File: src/rtl/puf_frame_ctrl.sv
// ---------------------------------------------------------------------------
// puf_frame_ctrl
//
// Challenge/response framing controller sitting between a UART byte layer
// and an arbiter PUF. A challenge of CHAL_BYTES bytes is assembled from the
// receive strobe (first byte lands in the MSB). The PUF is then preset with
// its race signal low for PRESET_CYCLES, fired with the signal high for
// EVAL_CYCLES, and its response is captured. The response is streamed back
// LSB byte first over a valid/ready handshake.
//
// Ports
//   clk            system clock
//   rst            asynchronous, active-high reset
//   rx_valid       single-cycle strobe qualifying rx_data
//   rx_data        received byte
//   tx_valid       outgoing byte available
//   tx_data        outgoing byte
//   tx_ready       byte accepted when tx_valid && tx_ready
//   puf_challenge  challenge presented to the PUF (held until the next
//                  complete challenge has been received)
//   puf_signal     PUF race launch signal (high only while firing)
//   puf_response   PUF response word
//   busy           high in every state other than IDLE and RECV
//   frame_done     one-cycle pulse after the last response byte is accepted
//   frame_err      one-cycle pulse after an inter-byte timeout
//   overrun        sticky flag: a byte arrived while busy (cleared by rst)
// ---------------------------------------------------------------------------
module puf_frame_ctrl #(
   parameter int CHAL_BYTES     = 16,
   parameter int RESP_BYTES     = 16,
   parameter int PRESET_CYCLES  = 1024,
   parameter int EVAL_CYCLES    = 1024,
   parameter int TIMEOUT_CYCLES = 100000
) (
   input  logic                    clk,
   input  logic                    rst,
   input  logic                    rx_valid,
   input  logic [7:0]              rx_data,
   output logic                    tx_valid,
   output logic [7:0]              tx_data,
   input  logic                    tx_ready,
   output logic [8*CHAL_BYTES-1:0] puf_challenge,
   output logic                    puf_signal,
   input  logic [8*RESP_BYTES-1:0] puf_response,
   output logic                    busy,
   output logic                    frame_done,
   output logic                    frame_err,
   output logic                    overrun
);

   localparam int CHAL_W  = 8 * CHAL_BYTES;
   localparam int RESP_W  = 8 * RESP_BYTES;
   localparam int CYC_MAX = (PRESET_CYCLES > EVAL_CYCLES) ? PRESET_CYCLES : EVAL_CYCLES;
   localparam int CYC_W   = $clog2(CYC_MAX + 1);
   localparam int IDLE_W  = $clog2(TIMEOUT_CYCLES + 1);
   localparam int BYTE_W  = $clog2(CHAL_BYTES + 1);
   localparam int REM_W   = $clog2(RESP_BYTES + 1);

   // Terminal compare values: every counter stops at these, so none can wrap.
   localparam logic [CYC_W-1:0]  PRESET_LAST = CYC_W'(PRESET_CYCLES - 1);
   localparam logic [CYC_W-1:0]  EVAL_LAST   = CYC_W'(EVAL_CYCLES - 1);
   localparam logic [IDLE_W-1:0] IDLE_LAST   = IDLE_W'(TIMEOUT_CYCLES - 1);
   localparam logic [BYTE_W-1:0] BYTE_LAST   = BYTE_W'(CHAL_BYTES - 1);
   localparam logic [REM_W-1:0]  REM_FULL    = REM_W'(RESP_BYTES);
   localparam logic [REM_W-1:0]  REM_ONE     = REM_W'(1);

   typedef enum logic [2:0] {
      ST_IDLE    = 3'd0,
      ST_RECV    = 3'd1,
      ST_PRESET  = 3'd2,
      ST_FIRE    = 3'd3,
      ST_CAPTURE = 3'd4,
      ST_SEND    = 3'd5
   } state_t;

   state_t              r_state;
   state_t              w_state_next;

   logic [CHAL_W-1:0]   r_shift;
   logic [CHAL_W-1:0]   r_chal;
   logic [RESP_W-1:0]   r_tx_shift;
   logic [BYTE_W-1:0]   r_byte_cnt;
   logic [IDLE_W-1:0]   r_idle_cnt;
   logic [CYC_W-1:0]    r_cyc_cnt;
   logic [REM_W-1:0]    r_rem_cnt;
   logic                r_frame_done;
   logic                r_frame_err;
   logic                r_overrun;

   logic [CHAL_W-1:0]   w_shift_next;
   logic                w_busy;
   logic                w_shift_en;
   logic                w_load_chal;
   logic                w_byte_clr;
   logic                w_byte_inc;
   logic                w_idle_clr;
   logic                w_idle_inc;
   logic                w_cyc_clr;
   logic                w_cyc_inc;
   logic                w_capture;
   logic                w_rem_load;
   logic                w_tx_adv;
   logic                w_done;
   logic                w_err;

   // New byte enters at the bottom so the first byte of a frame ends up in
   // the MSB. Written as a shift so it also holds for a one-byte challenge.
   assign w_shift_next = (r_shift << 8) | CHAL_W'(rx_data);

   assign w_busy = !((r_state == ST_IDLE) || (r_state == ST_RECV));

   // ------------------------------------------------------------------
   // State register
   // ------------------------------------------------------------------
   always_ff @(posedge clk or posedge rst) begin
      if (rst) begin
         r_state <= ST_IDLE;
      end else begin
         r_state <= w_state_next;
      end
   end

   // ------------------------------------------------------------------
   // Next-state and control strobes
   // ------------------------------------------------------------------
   always_comb begin
      w_state_next = r_state;
      w_shift_en   = 1'b0;
      w_load_chal  = 1'b0;
      w_byte_clr   = 1'b0;
      w_byte_inc   = 1'b0;
      w_idle_clr   = 1'b0;
      w_idle_inc   = 1'b0;
      w_cyc_clr    = 1'b0;
      w_cyc_inc    = 1'b0;
      w_capture    = 1'b0;
      w_rem_load   = 1'b0;
      w_tx_adv     = 1'b0;
      w_done       = 1'b0;
      w_err        = 1'b0;

      case (r_state)
         // IDLE and RECV share the byte path: the byte count is 0 in IDLE,
         // so a one-byte challenge completes directly from IDLE.
         ST_IDLE, ST_RECV: begin
            if (rx_valid) begin
               // A byte in the expiry cycle wins over the timeout.
               w_shift_en = 1'b1;
               w_idle_clr = 1'b1;
               if (r_byte_cnt == BYTE_LAST) begin
                  w_load_chal  = 1'b1;
                  w_byte_clr   = 1'b1;
                  w_cyc_clr    = 1'b1;
                  w_state_next = ST_PRESET;
               end else begin
                  w_byte_inc   = 1'b1;
                  w_state_next = ST_RECV;
               end
            end else if (r_state == ST_RECV) begin
               if (r_idle_cnt == IDLE_LAST) begin
                  w_err        = 1'b1;
                  w_byte_clr   = 1'b1;
                  w_idle_clr   = 1'b1;
                  w_state_next = ST_IDLE;
               end else begin
                  w_idle_inc = 1'b1;
               end
            end
         end

         ST_PRESET: begin
            if (r_cyc_cnt == PRESET_LAST) begin
               w_cyc_clr    = 1'b1;
               w_state_next = ST_FIRE;
            end else begin
               w_cyc_inc = 1'b1;
            end
         end

         // The response is sampled on the edge that ends the race window.
         ST_FIRE: begin
            if (r_cyc_cnt == EVAL_LAST) begin
               w_cyc_clr    = 1'b1;
               w_capture    = 1'b1;
               w_state_next = ST_CAPTURE;
            end else begin
               w_cyc_inc = 1'b1;
            end
         end

         ST_CAPTURE: begin
            w_rem_load   = 1'b1;
            w_state_next = ST_SEND;
         end

         ST_SEND: begin
            if (tx_ready) begin
               w_tx_adv = 1'b1;
               if (r_rem_cnt == REM_ONE) begin
                  w_done       = 1'b1;
                  w_state_next = ST_IDLE;
               end
            end
         end

         default: begin
            w_state_next = ST_IDLE;
         end
      endcase
   end

   // ------------------------------------------------------------------
   // Counters
   // ------------------------------------------------------------------
   always_ff @(posedge clk or posedge rst) begin
      if (rst) begin
         r_byte_cnt <= '0;
         r_idle_cnt <= '0;
         r_cyc_cnt  <= '0;
         r_rem_cnt  <= '0;
      end else begin
         if (w_byte_clr) begin
            r_byte_cnt <= '0;
         end else if (w_byte_inc) begin
            r_byte_cnt <= r_byte_cnt + BYTE_W'(1);
         end

         if (w_idle_clr) begin
            r_idle_cnt <= '0;
         end else if (w_idle_inc) begin
            r_idle_cnt <= r_idle_cnt + IDLE_W'(1);
         end

         if (w_cyc_clr) begin
            r_cyc_cnt <= '0;
         end else if (w_cyc_inc) begin
            r_cyc_cnt <= r_cyc_cnt + CYC_W'(1);
         end

         if (w_rem_load) begin
            r_rem_cnt <= REM_FULL;
         end else if (w_tx_adv) begin
            r_rem_cnt <= r_rem_cnt - REM_ONE;
         end
      end
   end

   // ------------------------------------------------------------------
   // Challenge / response datapath and status flags
   // ------------------------------------------------------------------
   always_ff @(posedge clk or posedge rst) begin
      if (rst) begin
         r_shift      <= '0;
         r_chal       <= '0;
         r_tx_shift   <= '0;
         r_frame_done <= 1'b0;
         r_frame_err  <= 1'b0;
         r_overrun    <= 1'b0;
      end else begin
         // A timed-out partial frame is discarded.
         if (w_err) begin
            r_shift <= '0;
         end else if (w_shift_en) begin
            r_shift <= w_shift_next;
         end

         if (w_load_chal) begin
            r_chal <= w_shift_next;
         end

         if (w_capture) begin
            r_tx_shift <= puf_response;
         end else if (w_tx_adv) begin
            r_tx_shift <= r_tx_shift >> 8;
         end

         r_frame_done <= w_done;
         r_frame_err  <= w_err;

         // Bytes arriving while busy are dropped; only the flag records them.
         if (rx_valid && w_busy) begin
            r_overrun <= 1'b1;
         end
      end
   end

   // Outputs decode registered state, so they clear as soon as rst asserts.
   assign tx_valid      = (r_state == ST_SEND);
   assign tx_data       = r_tx_shift[7:0];
   assign puf_challenge = r_chal;
   assign puf_signal    = (r_state == ST_FIRE);
   assign busy          = w_busy;
   assign frame_done    = r_frame_done;
   assign frame_err     = r_frame_err;
   assign overrun       = r_overrun;

endmodule

File: config.mk
export PLATFORM = asap7
export DESIGN_NAME = puf_frame_ctrl
export DESIGN_NICKNAME = d
export VERILOG_FILES = /design/src/rtl/puf_frame_ctrl.sv
export SDC_FILE = /design/constraint.sdc
export NUM_CORES = 1
export LEC_CHECK = 0
export ABC_AREA = 1
export BUFFER_PORTS_ARGS = -buffer_cell BUFx2_ASAP7_75t_R
export CAP_MARGIN = 20
export CORE_MARGIN = 1
export CORE_UTILIZATION = 54
export CORNER = TC
export CTS_CLUSTER_SIZE = 12
export DETAILED_ROUTE_END_ITERATION = 12
export GPL_TIMING_DRIVEN = 1
export MAX_ROUTING_LAYER = M5
export PLACE_DENSITY = 0.75
export SLEW_MARGIN = 0
export SYNTH_ARGS = -nofsm -noshare
export SYNTH_HDL_FRONTEND = slang
export SYNTH_SLANG_ARGS = --single-unit
File: constraint.sdc
# times in ps, capacitances in fF
create_clock -name clk -period 1470 [get_ports clk]
set_input_delay 294 -clock clk [delete_from_list [all_inputs] [get_ports clk]]
set_output_delay 294 -clock clk [all_outputs]
set_load 0.5 [all_outputs]
File: asap7_excerpts/config.mk
# Some lines of asap7/config.mk
# A value set with ?= is a default, which the design's own settings replace.
export DONT_USE_CELLS          = *x1p*_ASAP7* *xp*_ASAP7*
export DONT_USE_CELLS          += SDF* ICG*
export PLACE_DENSITY ?= 0.60
export MIN_ROUTING_LAYER       ?= M2
export MIN_CLK_ROUTING_LAYER   ?= M4
export MAX_ROUTING_LAYER       ?= M7
File: asap7_excerpts/tech.lef
# Some lines of asap7/lef/asap7_tech_1x_201209.lef
LAYER M1
  TYPE ROUTING ;
  DIRECTION VERTICAL ;
  PITCH 0.036 ;
  WIDTH 0.018 ;
END M1
LAYER M2
  TYPE ROUTING ;
  DIRECTION HORIZONTAL ;
  WIDTH 0.018 ;
  PITCH 0.045 0.036 ;
END M2
LAYER M3
  TYPE ROUTING ;
  DIRECTION VERTICAL ;
  PITCH 0.036 ;
  WIDTH 0.018 ;
END M3
LAYER M4
  TYPE ROUTING ;
  DIRECTION HORIZONTAL ;
  PITCH 0.048 ;
  WIDTH 0.024 ;
END M4
LAYER M5
  TYPE ROUTING ;
  DIRECTION VERTICAL ;
  PITCH 0.048 ;
  WIDTH 0.024 ;
END M5
LAYER M6
  TYPE ROUTING ;
  DIRECTION HORIZONTAL ;
  PITCH 0.064 ;
  WIDTH 0.032 ;
END M6
LAYER M7
  TYPE ROUTING ;
  DIRECTION VERTICAL ;
  PITCH 0.064 ;
  WIDTH 0.032 ;
  TYPE ROUTING ;
  DIRECTION VERTICAL ;
END M7
# Some lines of asap7/lef/asap7sc7p5t_28_R_1x_220121a.lef
SITE asap7sc7p5t
  CLASS CORE ;
  SIZE 0.054 BY 0.270 ;
END asap7sc7p5t
File: asap7_excerpts/setRC.tcl
# Some lines of asap7/setRC.tcl
# kohm/um and fF/um, for estimates until the routed wires are extracted.
set_layer_rc -layer M2 -resistance 4.62311E-02 -capacitance 1.84542E-01
set_layer_rc -layer M3 -resistance 3.63251E-02 -capacitance 1.53955E-01
set_layer_rc -layer M4 -resistance 2.03083E-02 -capacitance 1.89434E-01
set_layer_rc -layer M5 -resistance 1.93005E-02 -capacitance 1.71593E-01
set_layer_rc -layer M6 -resistance 1.18619E-02 -capacitance 1.76146E-01
set_layer_rc -layer M7 -resistance 1.25311E-02 -capacitance 1.47030E-01
set_wire_rc -signal -resistance 3.23151E-02 -capacitance 1.73323E-01
set_wire_rc -clock -resistance 5.13971E-02 -capacitance 1.44549E-01
File: asap7_excerpts/cells.lib
/* An excerpt, not the whole library; the values are those that the flow read. It holds, for a
   selection of cell families, the type with the most instances after synthesis of the first run. It
   also covers part of the worst setup path after layout of the first run. Delay tables are given
   for some arcs of that path. Where several tables fit an arc's edges, the slowest sets its delay;
   tables that set no delay on this path are left out. Further tables are examples, with their first
   few index points only. Units and nominal conditions, the same in each file, are given once.
   Everything else is left out. */
/* asap7/lib/NLDM/asap7sc7p5t_AO_RVT_TT_nldm_211120.lib.gz */
library (asap7sc7p5t_AO_RVT_TT_nldm_211120) {
  delay_model : table_lookup;
  capacitive_load_unit (1,ff);
  leakage_power_unit : "1pW";
  time_unit : "1ps";
  voltage_unit : "1V";
  nom_temperature : 25;
  nom_voltage : 0.7;
  operating_conditions (PVT_0P7V_25C) {
    process : 1;
    temperature : 25;
    voltage : 0.7;
  }
  lu_table_template (delay_template_7x7_x1) {
    variable_1 : input_net_transition;
    variable_2 : total_output_net_capacitance;
  }
  cell (AOI21x1_ASAP7_75t_R) {
    area : 0.11664;
    pin (Y) {
      direction : output;
      function : "(!A1 * !B) + (!A2 * !B)";
      timing () {
        related_pin : "B";
        timing_sense : negative_unate;
        timing_type : combinational;
        when : "(A1 * !A2)";
        cell_rise (delay_template_7x7_x1) {
          index_1 ("5, 10, 20, 40, 80, 160, 320");
          index_2 ("0.36, 0.72, 1.44, 2.88, 5.76, 11.52, 23.04");
          values ( \
            "8.80199, 10.2761, 13.1697, 18.8431, 30.0584, 52.3643, 96.8933", \
            "10.3047, 11.7541, 14.7002, 20.4118, 31.6265, 53.9589, 98.4339", \
            "13.0771, 14.8806, 17.9231, 23.5692, 34.8207, 57.2122, 101.641", \
            "16.8376, 19.17, 23.2923, 30.0869, 41.5055, 63.7484, 108.211", \
            "21.7051, 24.8988, 30.3837, 39.5375, 54.1464, 77.5279, 121.396", \
            "28.1571, 32.4026, 39.7459, 52.1511, 71.3536, 102.296, 149.052", \
            "36.7224, 42.3474, 52.0501, 68.4358, 94.4841, 135.466, 197.9" \
          );
        }
      }
    }
    pin (A1) {
      direction : input;
      capacitance : 1.11252;
      rise_capacitance : 1.09883;
      fall_capacitance : 1.11252;
    }
    pin (A2) {
      direction : input;
      capacitance : 0.963289;
      rise_capacitance : 0.963289;
      fall_capacitance : 0.962465;
    }
    pin (B) {
      direction : input;
      capacitance : 1.13437;
      rise_capacitance : 1.13437;
      fall_capacitance : 1.1324;
    }
  }
}
/* asap7/lib/NLDM/asap7sc7p5t_INVBUF_RVT_TT_nldm_220122.lib.gz */
library (asap7sc7p5t_INVBUF_RVT_TT_nldm_211120) {
  lu_table_template (delay_template_7x7_x1) {
    variable_1 : input_net_transition;
    variable_2 : total_output_net_capacitance;
  }
  cell (BUFx10_ASAP7_75t_R) {
    area : 0.20412;
    pin (Y) {
      direction : output;
      function : "A";
      timing () {
        related_pin : "A";
        timing_sense : positive_unate;
        timing_type : combinational;
        cell_rise (delay_template_7x7_x1) {
          index_1 ("5, 10, 20, 40, 80, 160, 320");
          index_2 ("5.76, 11.52, 23.04, 46.08, 92.16, 184.32, 368.64");
          values ( \
            "19.7543, 22.9101, 28.3216, 38.2094, 57.3799, 95.3904, 171.286", \
            "21.4268, 24.5801, 29.9864, 39.885, 59.0502, 97.078, 172.979", \
            "24.9886, 28.1147, 33.5254, 43.3769, 62.5371, 100.559, 176.467", \
            "31.2305, 34.4001, 39.7424, 49.6565, 68.8049, 106.845, 182.744", \
            "39.9578, 43.2775, 48.8141, 58.7507, 77.9199, 115.952, 191.761", \
            "51.815, 55.4452, 61.2113, 71.3263, 90.4453, 128.637, 204.205", \
            "66.8494, 71.0219, 77.3301, 87.8187, 106.78, 144.551, 220.366" \
          );
        }
      }
    }
    pin (A) {
      direction : input;
      capacitance : 1.20694;
      rise_capacitance : 1.20694;
      fall_capacitance : 1.20673;
    }
  }
  cell (INVx1_ASAP7_75t_R) {
    area : 0.04374;
    leakage_power () {
      value : 51.1588;
    }
    pin (Y) {
      direction : output;
      function : "!A";
    }
    pin (A) {
      direction : input;
      capacitance : 0.619928;
      rise_capacitance : 0.619928;
      fall_capacitance : 0.619647;
    }
  }
}
/* asap7/lib/NLDM/asap7sc7p5t_OA_RVT_TT_nldm_211120.lib.gz */
library (asap7sc7p5t_OA_RVT_TT_nldm_211120) {
  lu_table_template (delay_template_7x7_x1) {
    variable_1 : input_net_transition;
    variable_2 : total_output_net_capacitance;
  }
  cell (OAI21x1_ASAP7_75t_R) {
    area : 0.11664;
    pin (Y) {
      direction : output;
      function : "(!A1 * !A2) + (!B)";
      timing () {
        related_pin : "B";
        timing_sense : negative_unate;
        timing_type : combinational;
        when : "(!A1 * A2)";
        cell_rise (delay_template_7x7_x1) {
          index_1 ("5, 10, 20, 40, 80, 160, 320");
          index_2 ("0.72, 1.44, 2.88, 5.76, 11.52, 23.04, 46.08");
          values ( \
            "5.88369, 7.38164, 10.3578, 16.1743, 27.6714, 50.6539, 96.2304", \
            "7.60253, 9.22537, 12.1412, 17.976, 29.5605, 52.441, 97.9558", \
            "10.0604, 12.2765, 15.8883, 21.7398, 33.3176, 56.1454, 101.611", \
            "13.3827, 16.5399, 21.5145, 29.0774, 40.9278, 63.4128, 109.339", \
            "17.9001, 22.2885, 29.1687, 39.7426, 55.1024, 79.0053, 123.973", \
            "23.9921, 30.0369, 39.4875, 54.3169, 75.889, 107.361, 154.853", \
            "32.6278, 40.5544, 53.4187, 73.6242, 103.975, 147.918, 211.22" \
          );
        }
      }
    }
    pin (A1) {
      direction : input;
      capacitance : 1.1124;
      rise_capacitance : 1.1124;
      fall_capacitance : 1.09705;
    }
    pin (A2) {
      direction : input;
      capacitance : 0.952497;
      rise_capacitance : 0.952497;
      fall_capacitance : 0.952422;
    }
    pin (B) {
      direction : input;
      capacitance : 1.25069;
      rise_capacitance : 1.24855;
      fall_capacitance : 1.25069;
    }
  }
}
/* asap7/lib/NLDM/asap7sc7p5t_SEQ_RVT_TT_nldm_220123.lib */
library (asap7sc7p5t_SEQ_RVT_TT_nldm_220123) {
  power_lut_template (passive_power_template_7x1) {
    variable_1 : input_transition_time;
  }
  cell (DFFASRHQNx1_ASAP7_75t_R) {
    area : 0.37908;
    leakage_power () {
      value : 288.555;
    }
    pin (QN) {
      direction : output;
      function : "IQN";
    }
    pin (CLK) {
      direction : input;
      capacitance : 0.462899;
      rise_capacitance : 0.462899;
      fall_capacitance : 0.461096;
      internal_power () {
        when : "(!D * !RESETN * !SETN * !QN)";
        rise_power (passive_power_template_7x1) {
          index_1 ("5, 10");
          values ( \
            "0.267014, 0.264108" \
          );
        }
      }
    }
    pin (D) {
      direction : input;
      capacitance : 0.561679;
      rise_capacitance : 0.561679;
      fall_capacitance : 0.558755;
    }
    pin (RESETN) {
      direction : input;
      capacitance : 0.73979;
      rise_capacitance : 0.73979;
      fall_capacitance : 0.737324;
    }
    pin (SETN) {
      direction : input;
      capacitance : 1.07945;
      rise_capacitance : 1.07724;
      fall_capacitance : 1.07945;
    }
    ff (IQN,IQNN) {
      clear : "!SETN";
      clocked_on : "CLK";
      next_state : "!D";
      preset : "!RESETN";
    }
  }
}
/* asap7/lib/NLDM/asap7sc7p5t_SIMPLE_RVT_TT_nldm_211120.lib.gz */
library (asap7sc7p5t_SIMPLE_RVT_TT_nldm_211120) {
  power_lut_template (power_template_7x7_x1) {
    variable_1 : input_transition_time;
    variable_2 : total_output_net_capacitance;
  }
  cell (NAND2x1_ASAP7_75t_R) {
    area : 0.08748;
    leakage_power () {
      value : 91.2355;
    }
    pin (Y) {
      direction : output;
      function : "(!A) + (!B)";
      internal_power () {
        related_pin : "B";
        rise_power (power_template_7x7_x1) {
          index_1 ("5, 10");
          index_2 ("0.72, 1.44");
          values ( \
            "0.193895, 0.201608", \
            "0.186267, 0.19231" \
          );
        }
      }
    }
    pin (A) {
      direction : input;
      capacitance : 0.990183;
      rise_capacitance : 0.990183;
      fall_capacitance : 0.953971;
    }
    pin (B) {
      direction : input;
      capacitance : 0.990331;
      rise_capacitance : 0.988843;
      fall_capacitance : 0.990331;
    }
  }
}
Use of the excerpt's cells after synthesis of the first run
Instances and area: DFFASRHQNx1 (count 420, total area 159.214 µm²); NAND2x1 (count 416, total area 36.392 µm²); INVx1 (count 407, total area 17.802 µm²); OAI21x1 (count 145, total area 16.913 µm²); AOI21x1 (count 133, total area 15.513 µm²); other types (28) (count 795, total area 82.260 µm²); all cells (count 2316, total area 328.094 µm²).

Slew, load and delay along the final worst setup path of the first run
Extracted parasitics: loads include the wires, and delays are computed at the effective capacitance, not at the whole load.

Kind: input-to-reg. Input arrival: 294.0 ps.

Arc by arc: BUFx2 (pins A->Y, edge in and out fall->fall, input wire delay 0.0 ps, slew at the input 0.1 ps, fanout 4, load 3.48 fF, cell delay 20.7 ps); INVx1 (pins A->Y, edge in and out fall->rise, input wire delay 0.7 ps, slew at the input 17.1 ps, fanout 1, load 1.91 fF, cell delay 16.0 ps); NOR2x2 (pins A->Y, edge in and out rise->fall, input wire delay 0.1 ps, slew at the input 21.1 ps, fanout 5, load 6.11 fF, cell delay 22.0 ps); AOI21x1 (pins B->Y, edge in and out fall->rise, input wire delay 0.5 ps, slew at the input 29.7 ps, fanout 1, load 0.90 fF, cell delay 17.8 ps); BUFx3 (pins A->Y, edge in and out rise->rise, input wire delay 0.1 ps, slew at the input 19.8 ps, fanout 48, load 54.14 fF, cell delay 82.3 ps); BUFx10 (pins A->Y, edge in and out rise->rise, input wire delay 19.1 ps, slew at the input 186.9 ps, fanout 128, load 149.49 fF, cell delay 81.2 ps); NAND2x1 (pins B->Y, edge in and out rise->fall, input wire delay 114.7 ps, slew at the input 375.7 ps, fanout 1, load 1.59 fF, cell delay 35.3 ps); OAI21x1 (pins B->Y, edge in and out fall->rise, input wire delay 0.2 ps, slew at the input 62.3 ps, fanout 1, load 0.80 fF, cell delay 16.3 ps).

Data arrival time: 721.1 ps. Required time: 1530.1 ps. Setup slack: 809.0 ps.

==> results.sh, run 1 <==
export IMPL_num_vias=20749
export IMPL_setup_worst_path_start_class="input port"
export IMPL_rrSetupSlack_ps=892
export IMPL_detailedPlacementHpwl_um=4240
export IMPL_powerDensity_nw_per_um2=1880
export IMPL_rows=90
export IMPL_clk_root_buffer_cell="BUFx8"
export IMPL_rsz_0062_raised_after_global_routing="no"
export IMPL_syn_avg_cell_area_sq_um=0.142
export IMPL_die_area_sq_um=710
export IMPL_sequential_cell_area_sq_um=159
export IMPL_timing_hold_worst_class="reg2reg"
export IMPL_drtIter0Drc=555
export IMPL_number_of_sinks_driven_by_the_clock_tree=420
export IMPL_drt_m2_wl_um=2230
export IMPL_slew_viol_final=81
export IMPL_fin_tns_setup_ps=0
export IMPL_io_pin_count=282
export IMPL_placed_cells_incl_taps=3079
export IMPL_finalWeightedCongestion=0.635
export IMPL_area_growth_synth_to_final_pct=14.3
export IMPL_buffer_ports_inserted=281
export IMPL_timing_final_crit_period_ps=661
export IMPL_remaining_drc_errors=0
export IMPL_cts_tree="done"
export IMPL_die_h_um=26.6
export IMPL_die_x_um=26.6
export IMPL_cts_root_to_sink_buffers=3
export IMPL_regToRegStartpoint="r_idle_cnt[7]"
export IMPL_globalRouteOverflowTotal=0
export IMPL_first_pass_grt_wire_length_um=9870
export IMPL_routed_wirelength_um=6150
export IMPL_routedWlPerCell_um=1.97
export IMPL_vias_in_the_first_global_route=19532
export IMPL_crit_path_end="r_shift[5]"
export IMPL_ff2ff_path_depth=10
export IMPL_synth_ff_latch_count=420
export IMPL_drt_vias_per_instance=6.65
export IMPL_run_status="finished, violations left"
export IMPL_synth_area_sq_um=328
export IMPL_combined_area_of_the_multi_input_logic_cells_sq_um=138
export IMPL_final_cells=3122
export IMPL_ys_types=33
export IMPL_timing_final_hold_violations=0
export IMPL_m3RoutedLength_um=3130
export IMPL_critical_path_cell_chain="BUFx2, INVx1, NOR2x2, AOI21x1, BUFx3, BUFx10, NAND2x1, OAI21x1"
export IMPL_arrival_ps=721
export IMPL_cts_htree_levels=2
export IMPL_effective_utilization_at_floorplan_pct=55.0
export IMPL_critPathMaxStageDelay_ps=82
export IMPL_detailroute_wirelength_m4_um=605
export IMPL_setup_viol=0
export IMPL_setup_worst_path_start="rx_valid"
export IMPL_cts_resized=0
export IMPL_worst_slew_pin_slew_ps=376
export IMPL_diodes=0
export IMPL_final_cell_area_sq_um=375
export IMPL_synth_sequential_area_ratio_pct=48.5
export IMPL_crit_path_end_kind="flop"
export IMPL_final_period_utilization_pct=45.0
export IMPL_layout_nets=3082
export IMPL_netlist_instances=2316
export IMPL_drt_pass1_iter_count=6
export IMPL_drive_gt1_share_pct=13.5
export IMPL_max_slew_margin_rel_pct=-17.4
export IMPL_library_cell_contributing_the_largest_single_delay_on_the_critical_path="BUFx3"
export IMPL_timing_critical_path_fanout_max=128
export IMPL_ys_warn_count=1
export IMPL_worstReg2RegEnd="r_shift[5]"
export IMPL_clkTransAtPathRegs_ps=11
export IMPL_coreArea_sq_um=597
export IMPL_n_fill_cell=3093
export IMPL_max_freq_ghz=1.51
export IMPL_worst_setup_path_type="in2reg"
export IMPL_p_leak_nw=258
export IMPL_insertion_delay_ps=94
export IMPL_maxCapViolCount=0
export IMPL_numCtsBuffers=40
export IMPL_track_usage_pct=13.6
export IMPL_post_cts_setup_buffer_count=0
export IMPL_finalClockSkew_ps=9.92
export IMPL_vdd_ir_drop_max_mv=1.04
export IMPL_required_time_at_the_worst_slack_endpoint_ps=1530
export IMPL_post_placement_cell_area_sq_um=362
export IMPL_ant_nets=0
export IMPL_failed_checks="slew limit"
export IMPL_finalPower_uw=704
export IMPL_grt_start_max_net_pins=129
export IMPL_post_cts_hold_fix_bufs=0
-- final cells by class --
type | instances | area share, %
repair buffers | 301 | 6.22
clock inverters | 2 | 0.140
clock buffers | 40 | 3.23
well taps | 180 | 1.40
flip-flops and latches | 420 | 42.4
multi-input cells | 1346 | 36.8
tie cells | 420 | 4.90
inverters | 413 | 4.86
-- flip-flops by register name (all words and copies together) (netlist names) --
name,count
r_state,3
r_cyc_cnt,11
r_rem_cnt,5
r_shift,120
frame_err,1
frame_done,1
r_byte_cnt,5
overrun,1
r_idle_cnt,17
puf_challenge,128
r_tx_shift,128
-- routing by layer --
layer  share of wire (%)  up-vias  track usage, %
M1                     -     7831               -
M2                    36    11648            25.2
M3                    51     1084            21.6
M4                   9.8      186            2.31
M5                   3.0        0            2.16
M6                     0        0               -
M7                     0        -               -
-- worst max-delay path: cells and delay by family --
| family | cells | cell delay, ps |
|---|---|---|
| AND/OR/NAND/NOR | 2 | 57 |
| buffers and inverters | 4 | 200 |
| AO/OA/AOI/OAI | 2 | 34 |
-- cell usage after synthesis (all sizes together) --
library cell | count | area share [%]
NOR2 | 299 | 8.1
AND4 | 2 | 0.062
OAI22 | 1 | 0.044
XNOR2 | 2 | 0.098
AO21 | 137 | 3.7
NAND2 | 422 | 11
OR3 | 3 | 0.080
OAI21 | 145 | 5.2
BUF | 136 | 3.8
AOI211 | 1 | 0.053
AND2 | 20 | 0.53
OR5 | 1 | 0.036
OR2 | 1 | 0.027
TIEHI | 1 | 0.013
NAND3 | 133 | 6.5
DFFASRHQN | 420 | 49
AOI21 | 133 | 4.7
INV | 413 | 5.5
OA21 | 5 | 0.16
XOR2 | 5 | 0.24
OR4 | 2 | 0.062
AND3 | 23 | 0.61
NOR3 | 11 | 0.58
-- power breakdown --
| part | total, mW | switching (mW) | internal [mW] |
|---|---|---|---|
| Sequential | 0.278 | 0.0199 | 0.258 |
| Clock | 0.302 | 0.127 | 0.175 |
| Combinational | 0.124 | 0.0730 | 0.0505 |
-- worst min-delay path by stage --
| stage | startpoint | to | cells after the start |
|---|---|---|---|
| after CTS | r_byte_cnt[4] | r_byte_cnt[4] | 1 |
| after global placement | r_byte_cnt[4] | r_byte_cnt[4] | 1 |
| final | r_byte_cnt[4] | r_byte_cnt[4] | 1 |
| after floorplan | r_byte_cnt[4] | r_byte_cnt[4] | 1 |
| after detailed placement | r_byte_cnt[4] | r_byte_cnt[4] | 1 |
| after global routing | r_byte_cnt[4] | r_byte_cnt[4] | 1 |
-- per-stage QoR --
stage	util, %	hold WS (ps)	setup WS, ps
finish	62.8	55.8	809
global route	62.8	57.7	828
CTS	62.7	56.2	852
detailed placement	60.6	56.4	763
global placement	60.6	55.1	768
floorplan	-	53.5	5.87
-- cell usage in the layout (no fill, tap or decap), types with 6 or more instances in the layout --
cell type | netlist | layout
DFFASRHQNx1 | 420 | 420
TIEHIx1 | 1 | 420
NAND2x1 | 416 | 416
INVx1 | 407 | 406
NOR2x1 | 294 | 294
BUFx2 | 70 | 281
OAI21x1 | 145 | 145
AO21x1 | 137 | 137
AOI21x1 | 133 | 133
NAND3x1 | 132 | 132
BUFx16f | 0 | 35
AND3x1 | 23 | 23
AND2x2 | 20 | 20
NOR3x1 | 10 | 10
BUFx3 | 54 | 10
NAND2x2 | 6 | 6
-- cells by family after synthesis --
logic type                Yosys count  synth area share (%)
and+or+nand+nor                   917                  28.0
buffers and inverters             549                  9.38
AOI/OAI and AO/OA                 422                  13.8
DFF                               420                  48.5
xor gates and xnor gates            7                 0.342
other                               1                0.0133
Power figures use the tool's default switching activity.
==> run 2, diff against run 1 <==
==> constraint.sdc (replaced) <==
# times in ps, capacitances in fF
create_clock -name clk -period 560 [get_ports clk]
set_input_delay 112 -clock clk [delete_from_list [all_inputs] [get_ports clk]]
set_output_delay 112 -clock clk [all_outputs]
set_load 0.5 [all_outputs]
==> run 2 against run 1 <==
  * The flow now finishes without violations
  * Via count is 0.48% higher
  * Total power grew to 2.6 times the previous value
  * Sequential share of layout area is 0.36 points lower
  * Core utilization is 0.54 points higher
  * Clock skew is 1.4 ps higher
  * Worst setup slack worse by 690 ps
  * Die area stayed put
  * Sequential power grew to 2.6 times the previous value
  * Worst hold slack worse by 25 ps
  * Critical path type is now reg2reg
  * Largest cell class unchanged
==> results.sh, run 2 (same netlist as run 1, synthesis figures left out) <==
export IMPL_post_cts_setup_buffer_count=0
export IMPL_cts_root_to_sink_buffers=3
export IMPL_routedWlPerCell_um=2.00
export IMPL_grt_start_max_net_pins=96
export IMPL_final_period_utilization_pct=78.3
export IMPL_run_status="complete, no violations"
export IMPL_power_clock_fraction_pct=43.3
export IMPL_library_cell_contributing_the_largest_single_delay_on_the_critical_path="DFFASRHQNx1"
export IMPL_routed_wirelength_um=6290
export IMPL_critPathMaxStageDelay_ps=84
export IMPL_final_util_pct=63.4
export IMPL_n_fill_cell=3111
export IMPL_track_usage_pct=13.9
export IMPL_numCtsBuffers=40
export IMPL_timing_final_crit_period_ps=439
export IMPL_crit_path_end_kind="flop"
export IMPL_clkTransAtPathRegs_ps=12
export IMPL_drt_vias_per_instance=6.64
export IMPL_worst_setup_path_type="reg2reg"
export IMPL_clk_root_buffer_cell="BUFx8"
export IMPL_crit_path_end="r_shift[1]"
export IMPL_switching_power_uw=587
export IMPL_max_freq_ghz=2.28
export IMPL_maxCapViolCount=0
export IMPL_post_cts_hold_fix_bufs=0
export IMPL_cts_tree="done"
export IMPL_vdd_ir_drop_max_mv=2.71
export IMPL_timing_critical_path_depth=9
export IMPL_p_leak_nw=266
export IMPL_die_area_sq_um=710
export IMPL_critical_path_cell_chain="INVx2, NAND2x1, NOR2x1, NAND2x1, NOR3x1, AOI21x1, BUFx10, NAND2x1, OAI21x1"
export IMPL_rows=90
export IMPL_layout_nets=3100
export IMPL_worstReg2RegEnd="r_shift[1]"
export IMPL_power_combinational_fraction_pct=17.4
export IMPL_worstPathBufferInverterCount=2
export IMPL_buffer_ports_inserted=281
export IMPL_critical_path_top_cell_by_count="NAND2x1"
export IMPL_rsz_0062_raised_after_global_routing="no"
export IMPL_power_share_switching_pct=31.6
export IMPL_finalWeightedCongestion=0.647
export IMPL_detailroute_wirelength_m4_um=627
export IMPL_m3RoutedLength_um=3190
export IMPL_timing_hold_worst_class="in2async"
export IMPL_p_seq_share_pct=39.2
export IMPL_powerDensity_nw_per_um2=4920
export IMPL_finalClockSkew_ps=11.3
export IMPL_worst_slew_pin_slew_ps=206
export IMPL_globalRouteOverflowTotal=0
export IMPL_drt_pass1_iter_count=6
export IMPL_drt_m2_wl_um=2280
export IMPL_required_time_at_the_worst_slack_endpoint_ps=623
export IMPL_number_of_sinks_driven_by_the_clock_tree=420
export IMPL_coreArea_sq_um=597
export IMPL_arrival_ps=502
export IMPL_cts_resized=0
export IMPL_ff2ff_path_depth=9
export IMPL_effective_utilization_at_floorplan_pct=55.0
export IMPL_setup_worst_path_start_class="flop"
export IMPL_drive_gt1_share_pct=14.0
export IMPL_num_vias=20848
export IMPL_insertion_delay_ps=97
export IMPL_mostFrequentLayoutCells="DFFASRHQNx1 (420), TIEHIx1 (420), NAND2x1 (416)"
export IMPL_p_int_mw=1.27
export IMPL_remaining_drc_errors=0
export IMPL_timing_final_hold_violations=0
export IMPL_io_pin_count=282
export IMPL_setup_worst_path_start="r_idle_cnt[7]"
export IMPL_worst_path_dominant_cell_family="simple AND/OR/NAND/NOR gates"
export IMPL_vias_in_the_first_global_route=19719
export IMPL_detailedPlacementHpwl_um=4440
export IMPL_setup_viol=0
export IMPL_drtIter0Drc=535
export IMPL_ant_nets=0
export IMPL_die_h_um=26.6
export IMPL_regToRegStartpoint="r_idle_cnt[7]"
export IMPL_max_slew_margin_rel_pct=35.6
export IMPL_timing_critical_path_fanout_max=70
export IMPL_area_growth_synth_to_final_pct=15.3
export IMPL_rrSetupSlack_ps=121
export IMPL_diodes=0
export IMPL_slew_viol_final=0
export IMPL_fin_tns_setup_ps=0
export IMPL_cts_htree_levels=2
export IMPL_die_x_um=26.6
export IMPL_first_pass_grt_wire_length_um=10000
-- run 2: cell types whose count changed in the layout (fill, tap and decap cells not counted), sizes merged --
cell,before,now
BUF,341,359
INV,414,413
CKINVDC,1,3
-- run 2: per-stage QoR --
stage	area (sq um)	instances	hold WS (ps)	setup slack [ps]	total power [mW]
6_report	378	3141	30.4	121	1.86
3_5_place_dp	365	3098	57.7	136	1.06
5_1_grt	378	3141	30.0	116	1.92
2_1_floorplan	346	2735	53.5	67.7	0.997
3_3_place_gp	365	3098	55.4	136	1.06
4_1_cts	378	3141	31.0	146	1.87
-- run 2: power by group through the flow --
stage	Sequential (mW)	Clock (mW)	Combinational (mW)
2_1_floorplan	0.730	0	0.268
5_1_grt	0.733	0.846	0.344
3_3_place_gp	0.739	0	0.318
6_report	0.729	0.806	0.325
3_5_place_dp	0.740	0	0.323
4_1_cts	0.730	0.815	0.324
-- run 2: worst min-delay path by stage --
stage | from | to | cells after the start
final | rst | r_tx_shift[59] | 2
after global routing | puf_response[60] | r_tx_shift[60] | 3
after CTS | puf_response[27] | r_tx_shift[27] | 3
after detailed placement | r_byte_cnt[4] | r_byte_cnt[4] | 1
after global placement | r_byte_cnt[4] | r_byte_cnt[4] | 1
after floorplan | r_byte_cnt[4] | r_byte_cnt[4] | 1
-- run 2: layout make-up --
class	count	area, sq um	share of cell area (%)
clock buffer	40	12.1	3.20
clock inverter	3	1.14	0.301
inverter	413	18.3	4.84
multi-input combinational	1346	138	36.5
sequential	420	159	42.1
tap	180	5.25	1.39
tie	420	18.4	4.86
timing repair buffer	319	25.9	6.83
-- run 2: per-layer routing --
layer	vias to the layer above	track usage (%)	part of all wire, %
M3	1114	22.2	51
M1	7868	-	-
M2	11673	25.5	36
M5	0	2.38	3.0
M6	0	-	0
M4	193	2.21	10
M7	-	-	0
==> run 3, diff against run 2 <==
--- a/config.mk
+++ b/config.mk
@@ -9,7 +9,7 @@
 export BUFFER_PORTS_ARGS = -buffer_cell BUFx2_ASAP7_75t_R
 export CAP_MARGIN = 20
 export CORE_MARGIN = 1
-export CORE_UTILIZATION = 54
+export CORE_UTILIZATION = 57
 export CORNER = TC
 export CTS_CLUSTER_SIZE = 12
 export DETAILED_ROUTE_END_ITERATION = 12
==> constraint.sdc (replaced) <==
# times in ps, capacitances in fF
create_clock -name clk -period 430 [get_ports clk]
set_input_delay 86 -clock clk [delete_from_list [all_inputs] [get_ports clk]]
set_output_delay 86 -clock clk [all_outputs]
set_load 0.5 [all_outputs]
==> run 3 against run 2 <==
  * Fmax increased by 15%
  * First-iteration DRC count decreased by 21%
  * Worst setup slack got worse by 73 ps
  * Register-to-register slack got worse by 73 ps
  * Clock power increased by 30%
  * Cell count increased by 0.32%
==> results.sh, run 3 (same netlist as run 1, synthesis figures left out) <==
export IMPL_detailroute_wirelength_m4_um=606
export IMPL_worst_path_dominant_cell_family="buffers and inverters"
export IMPL_globalRouteOverflowTotal=0
export IMPL_worstPathBufferInverterCount=4
export IMPL_area_growth_synth_to_final_pct=15.7
export IMPL_max_freq_ghz=2.62
export IMPL_finalWeightedCongestion=0.637
export IMPL_cts_htree_levels=2
export IMPL_worst_setup_path_type="reg2reg"
export IMPL_coreArea_sq_um=568
export IMPL_sequential_cell_area_sq_um=159
export IMPL_drt_pass1_iter_count=4
export IMPL_remaining_drc_errors=0
export IMPL_post_cts_hold_fix_bufs=0
export IMPL_grt_start_max_net_pins=159
export IMPL_drtIter0Drc=421
export IMPL_routed_wirelength_um=6190
export IMPL_diodes=0
export IMPL_final_period_utilization_pct=88.8
export IMPL_ant_nets=0
export IMPL_num_vias=20734
export IMPL_vias_in_the_first_global_route=19669
export IMPL_critical_path_cell_chain="INVx2, NOR2x1, NAND2x2, INVx2, NAND2x1, BUFx6f, BUFx10, NAND2x1, OAI21x1"
export IMPL_insertion_delay_ps=94
export IMPL_numCtsBuffers=40
export IMPL_first_pass_grt_wire_length_um=9940
export IMPL_powerDensity_nw_per_um2=6380
export IMPL_combined_area_of_the_multi_input_logic_cells_sq_um=138
export IMPL_drt_vias_per_instance=6.58
export IMPL_timing_final_crit_period_ps=382
export IMPL_arrival_ps=445
export IMPL_crit_path_end_kind="flop"
export IMPL_rows=88
export IMPL_slew_viol_final=0
export IMPL_max_slew_margin_rel_pct=18.9
export IMPL_finalClockSkew_ps=9.42
export IMPL_clk_root_buffer_cell="BUFx8"
export IMPL_post_cts_setup_buffer_count=0
export IMPL_rsz_0062_raised_after_global_routing="no"
export IMPL_setup_viol=0
export IMPL_top_layer_used="M5"
export IMPL_maxCapViolCount=0
export IMPL_effective_utilization_at_floorplan_pct=57.7
export IMPL_clkTransAtPathRegs_ps=12
export IMPL_buffer_ports_inserted=281
export IMPL_run_status="complete, no violations"
export IMPL_p_leak_nw=271
export IMPL_setup_worst_path_start_class="flop"
export IMPL_track_usage_pct=14.5
export IMPL_worst_slew_pin_slew_ps=260
export IMPL_setup_worst_path_start="r_state[2]"
export IMPL_post_placement_cell_area_sq_um=367
export IMPL_critPathMaxStageDelay_ps=83
export IMPL_regToRegStartpoint="r_state[2]"
export IMPL_die_area_sq_um=676
export IMPL_timing_hold_worst_class="in2async"
export IMPL_io_pin_count=282
export IMPL_drt_m2_wl_um=2270
export IMPL_required_time_at_the_worst_slack_endpoint_ps=493
export IMPL_m3RoutedLength_um=3150
export IMPL_timing_critical_path_fanout_max=28
export IMPL_n_fill_cell=2947
export IMPL_finalHoldWorstSlack_ps=10.2
export IMPL_vdd_ir_drop_max_mv=3.19
export IMPL_fin_tns_setup_ps=0
export IMPL_library_cell_contributing_the_largest_single_delay_on_the_critical_path="DFFASRHQNx1"
export IMPL_mostFrequentLayoutCells="DFFASRHQNx1 (420), TIEHIx1 (420), NAND2x1 (416)"
export IMPL_detailedPlacementHpwl_um=4450
export IMPL_layout_nets=3114
export IMPL_cts_tree="done"
export IMPL_drive_gt1_share_pct=14.4
export IMPL_number_of_sinks_driven_by_the_clock_tree=420
export IMPL_routedWlPerCell_um=1.96
export IMPL_cts_root_to_sink_buffers=3
export IMPL_timing_final_hold_violations=0
export IMPL_die_x_um=26.0
export IMPL_cts_resized=0
export IMPL_die_h_um=26.0
export IMPL_final_cell_area_sq_um=380
==> run 3: layout make-up <==
cell class | instances | area share, %
clock buffers | 41 | 3.27
clock inverters | 2 | 0.0768
inverters | 413 | 4.82
multi-input cells | 1346 | 36.4
flip-flops and latches | 420 | 41.9
well taps | 176 | 1.35
tie cells | 420 | 4.84
repair buffers | 333 | 7.35
==> run 3: worst paths after layout <==
| check | end | slack (ps) | cells after the start |
|---|---|---|---|
| min in group clk | r_tx_shift[61] | 12 | 3 |
| min | puf_challenge[123] | 10 | 2 |
| max | r_shift[24] | 48 | 9 |
| max in group asynchronous | r_idle_cnt[7] | 240 | 3 |
| max reg2reg | r_shift[24] | 48 | 9 |
| min reg2reg | r_byte_cnt[4] | 55 | 1 |
==> run 3: where the power goes <==
group	switching [mW]	internal [mW]	total [mW]
logic	0.254	0.176	0.430
clock network	0.434	0.613	1.05
registers	0.0645	0.882	0.947
total	0.753	1.67	2.42
==> run 3: per-layer routing <==
layer / vias to the layer above / track usage [%]
M7: - / -
M6: 0 / -
M5: 0 / 2.09
M4: 180 / 2.55
M3: 1094 / 23.2
M2: 11564 / 26.5
M1: 7896 / -
==> run 3: metrics by stage <==
step	setup WS, ps	std cells	total power, mW	utilization [%]
finish	48.1	3151	2.42	66.8
floorplan	62.2	2735	1.30	-
global route	35.2	3151	2.50	66.8
CTS	56.8	3151	2.44	66.8
global placement	68.1	3108	1.38	64.6
detailed placement	61.9	3108	1.39	64.6
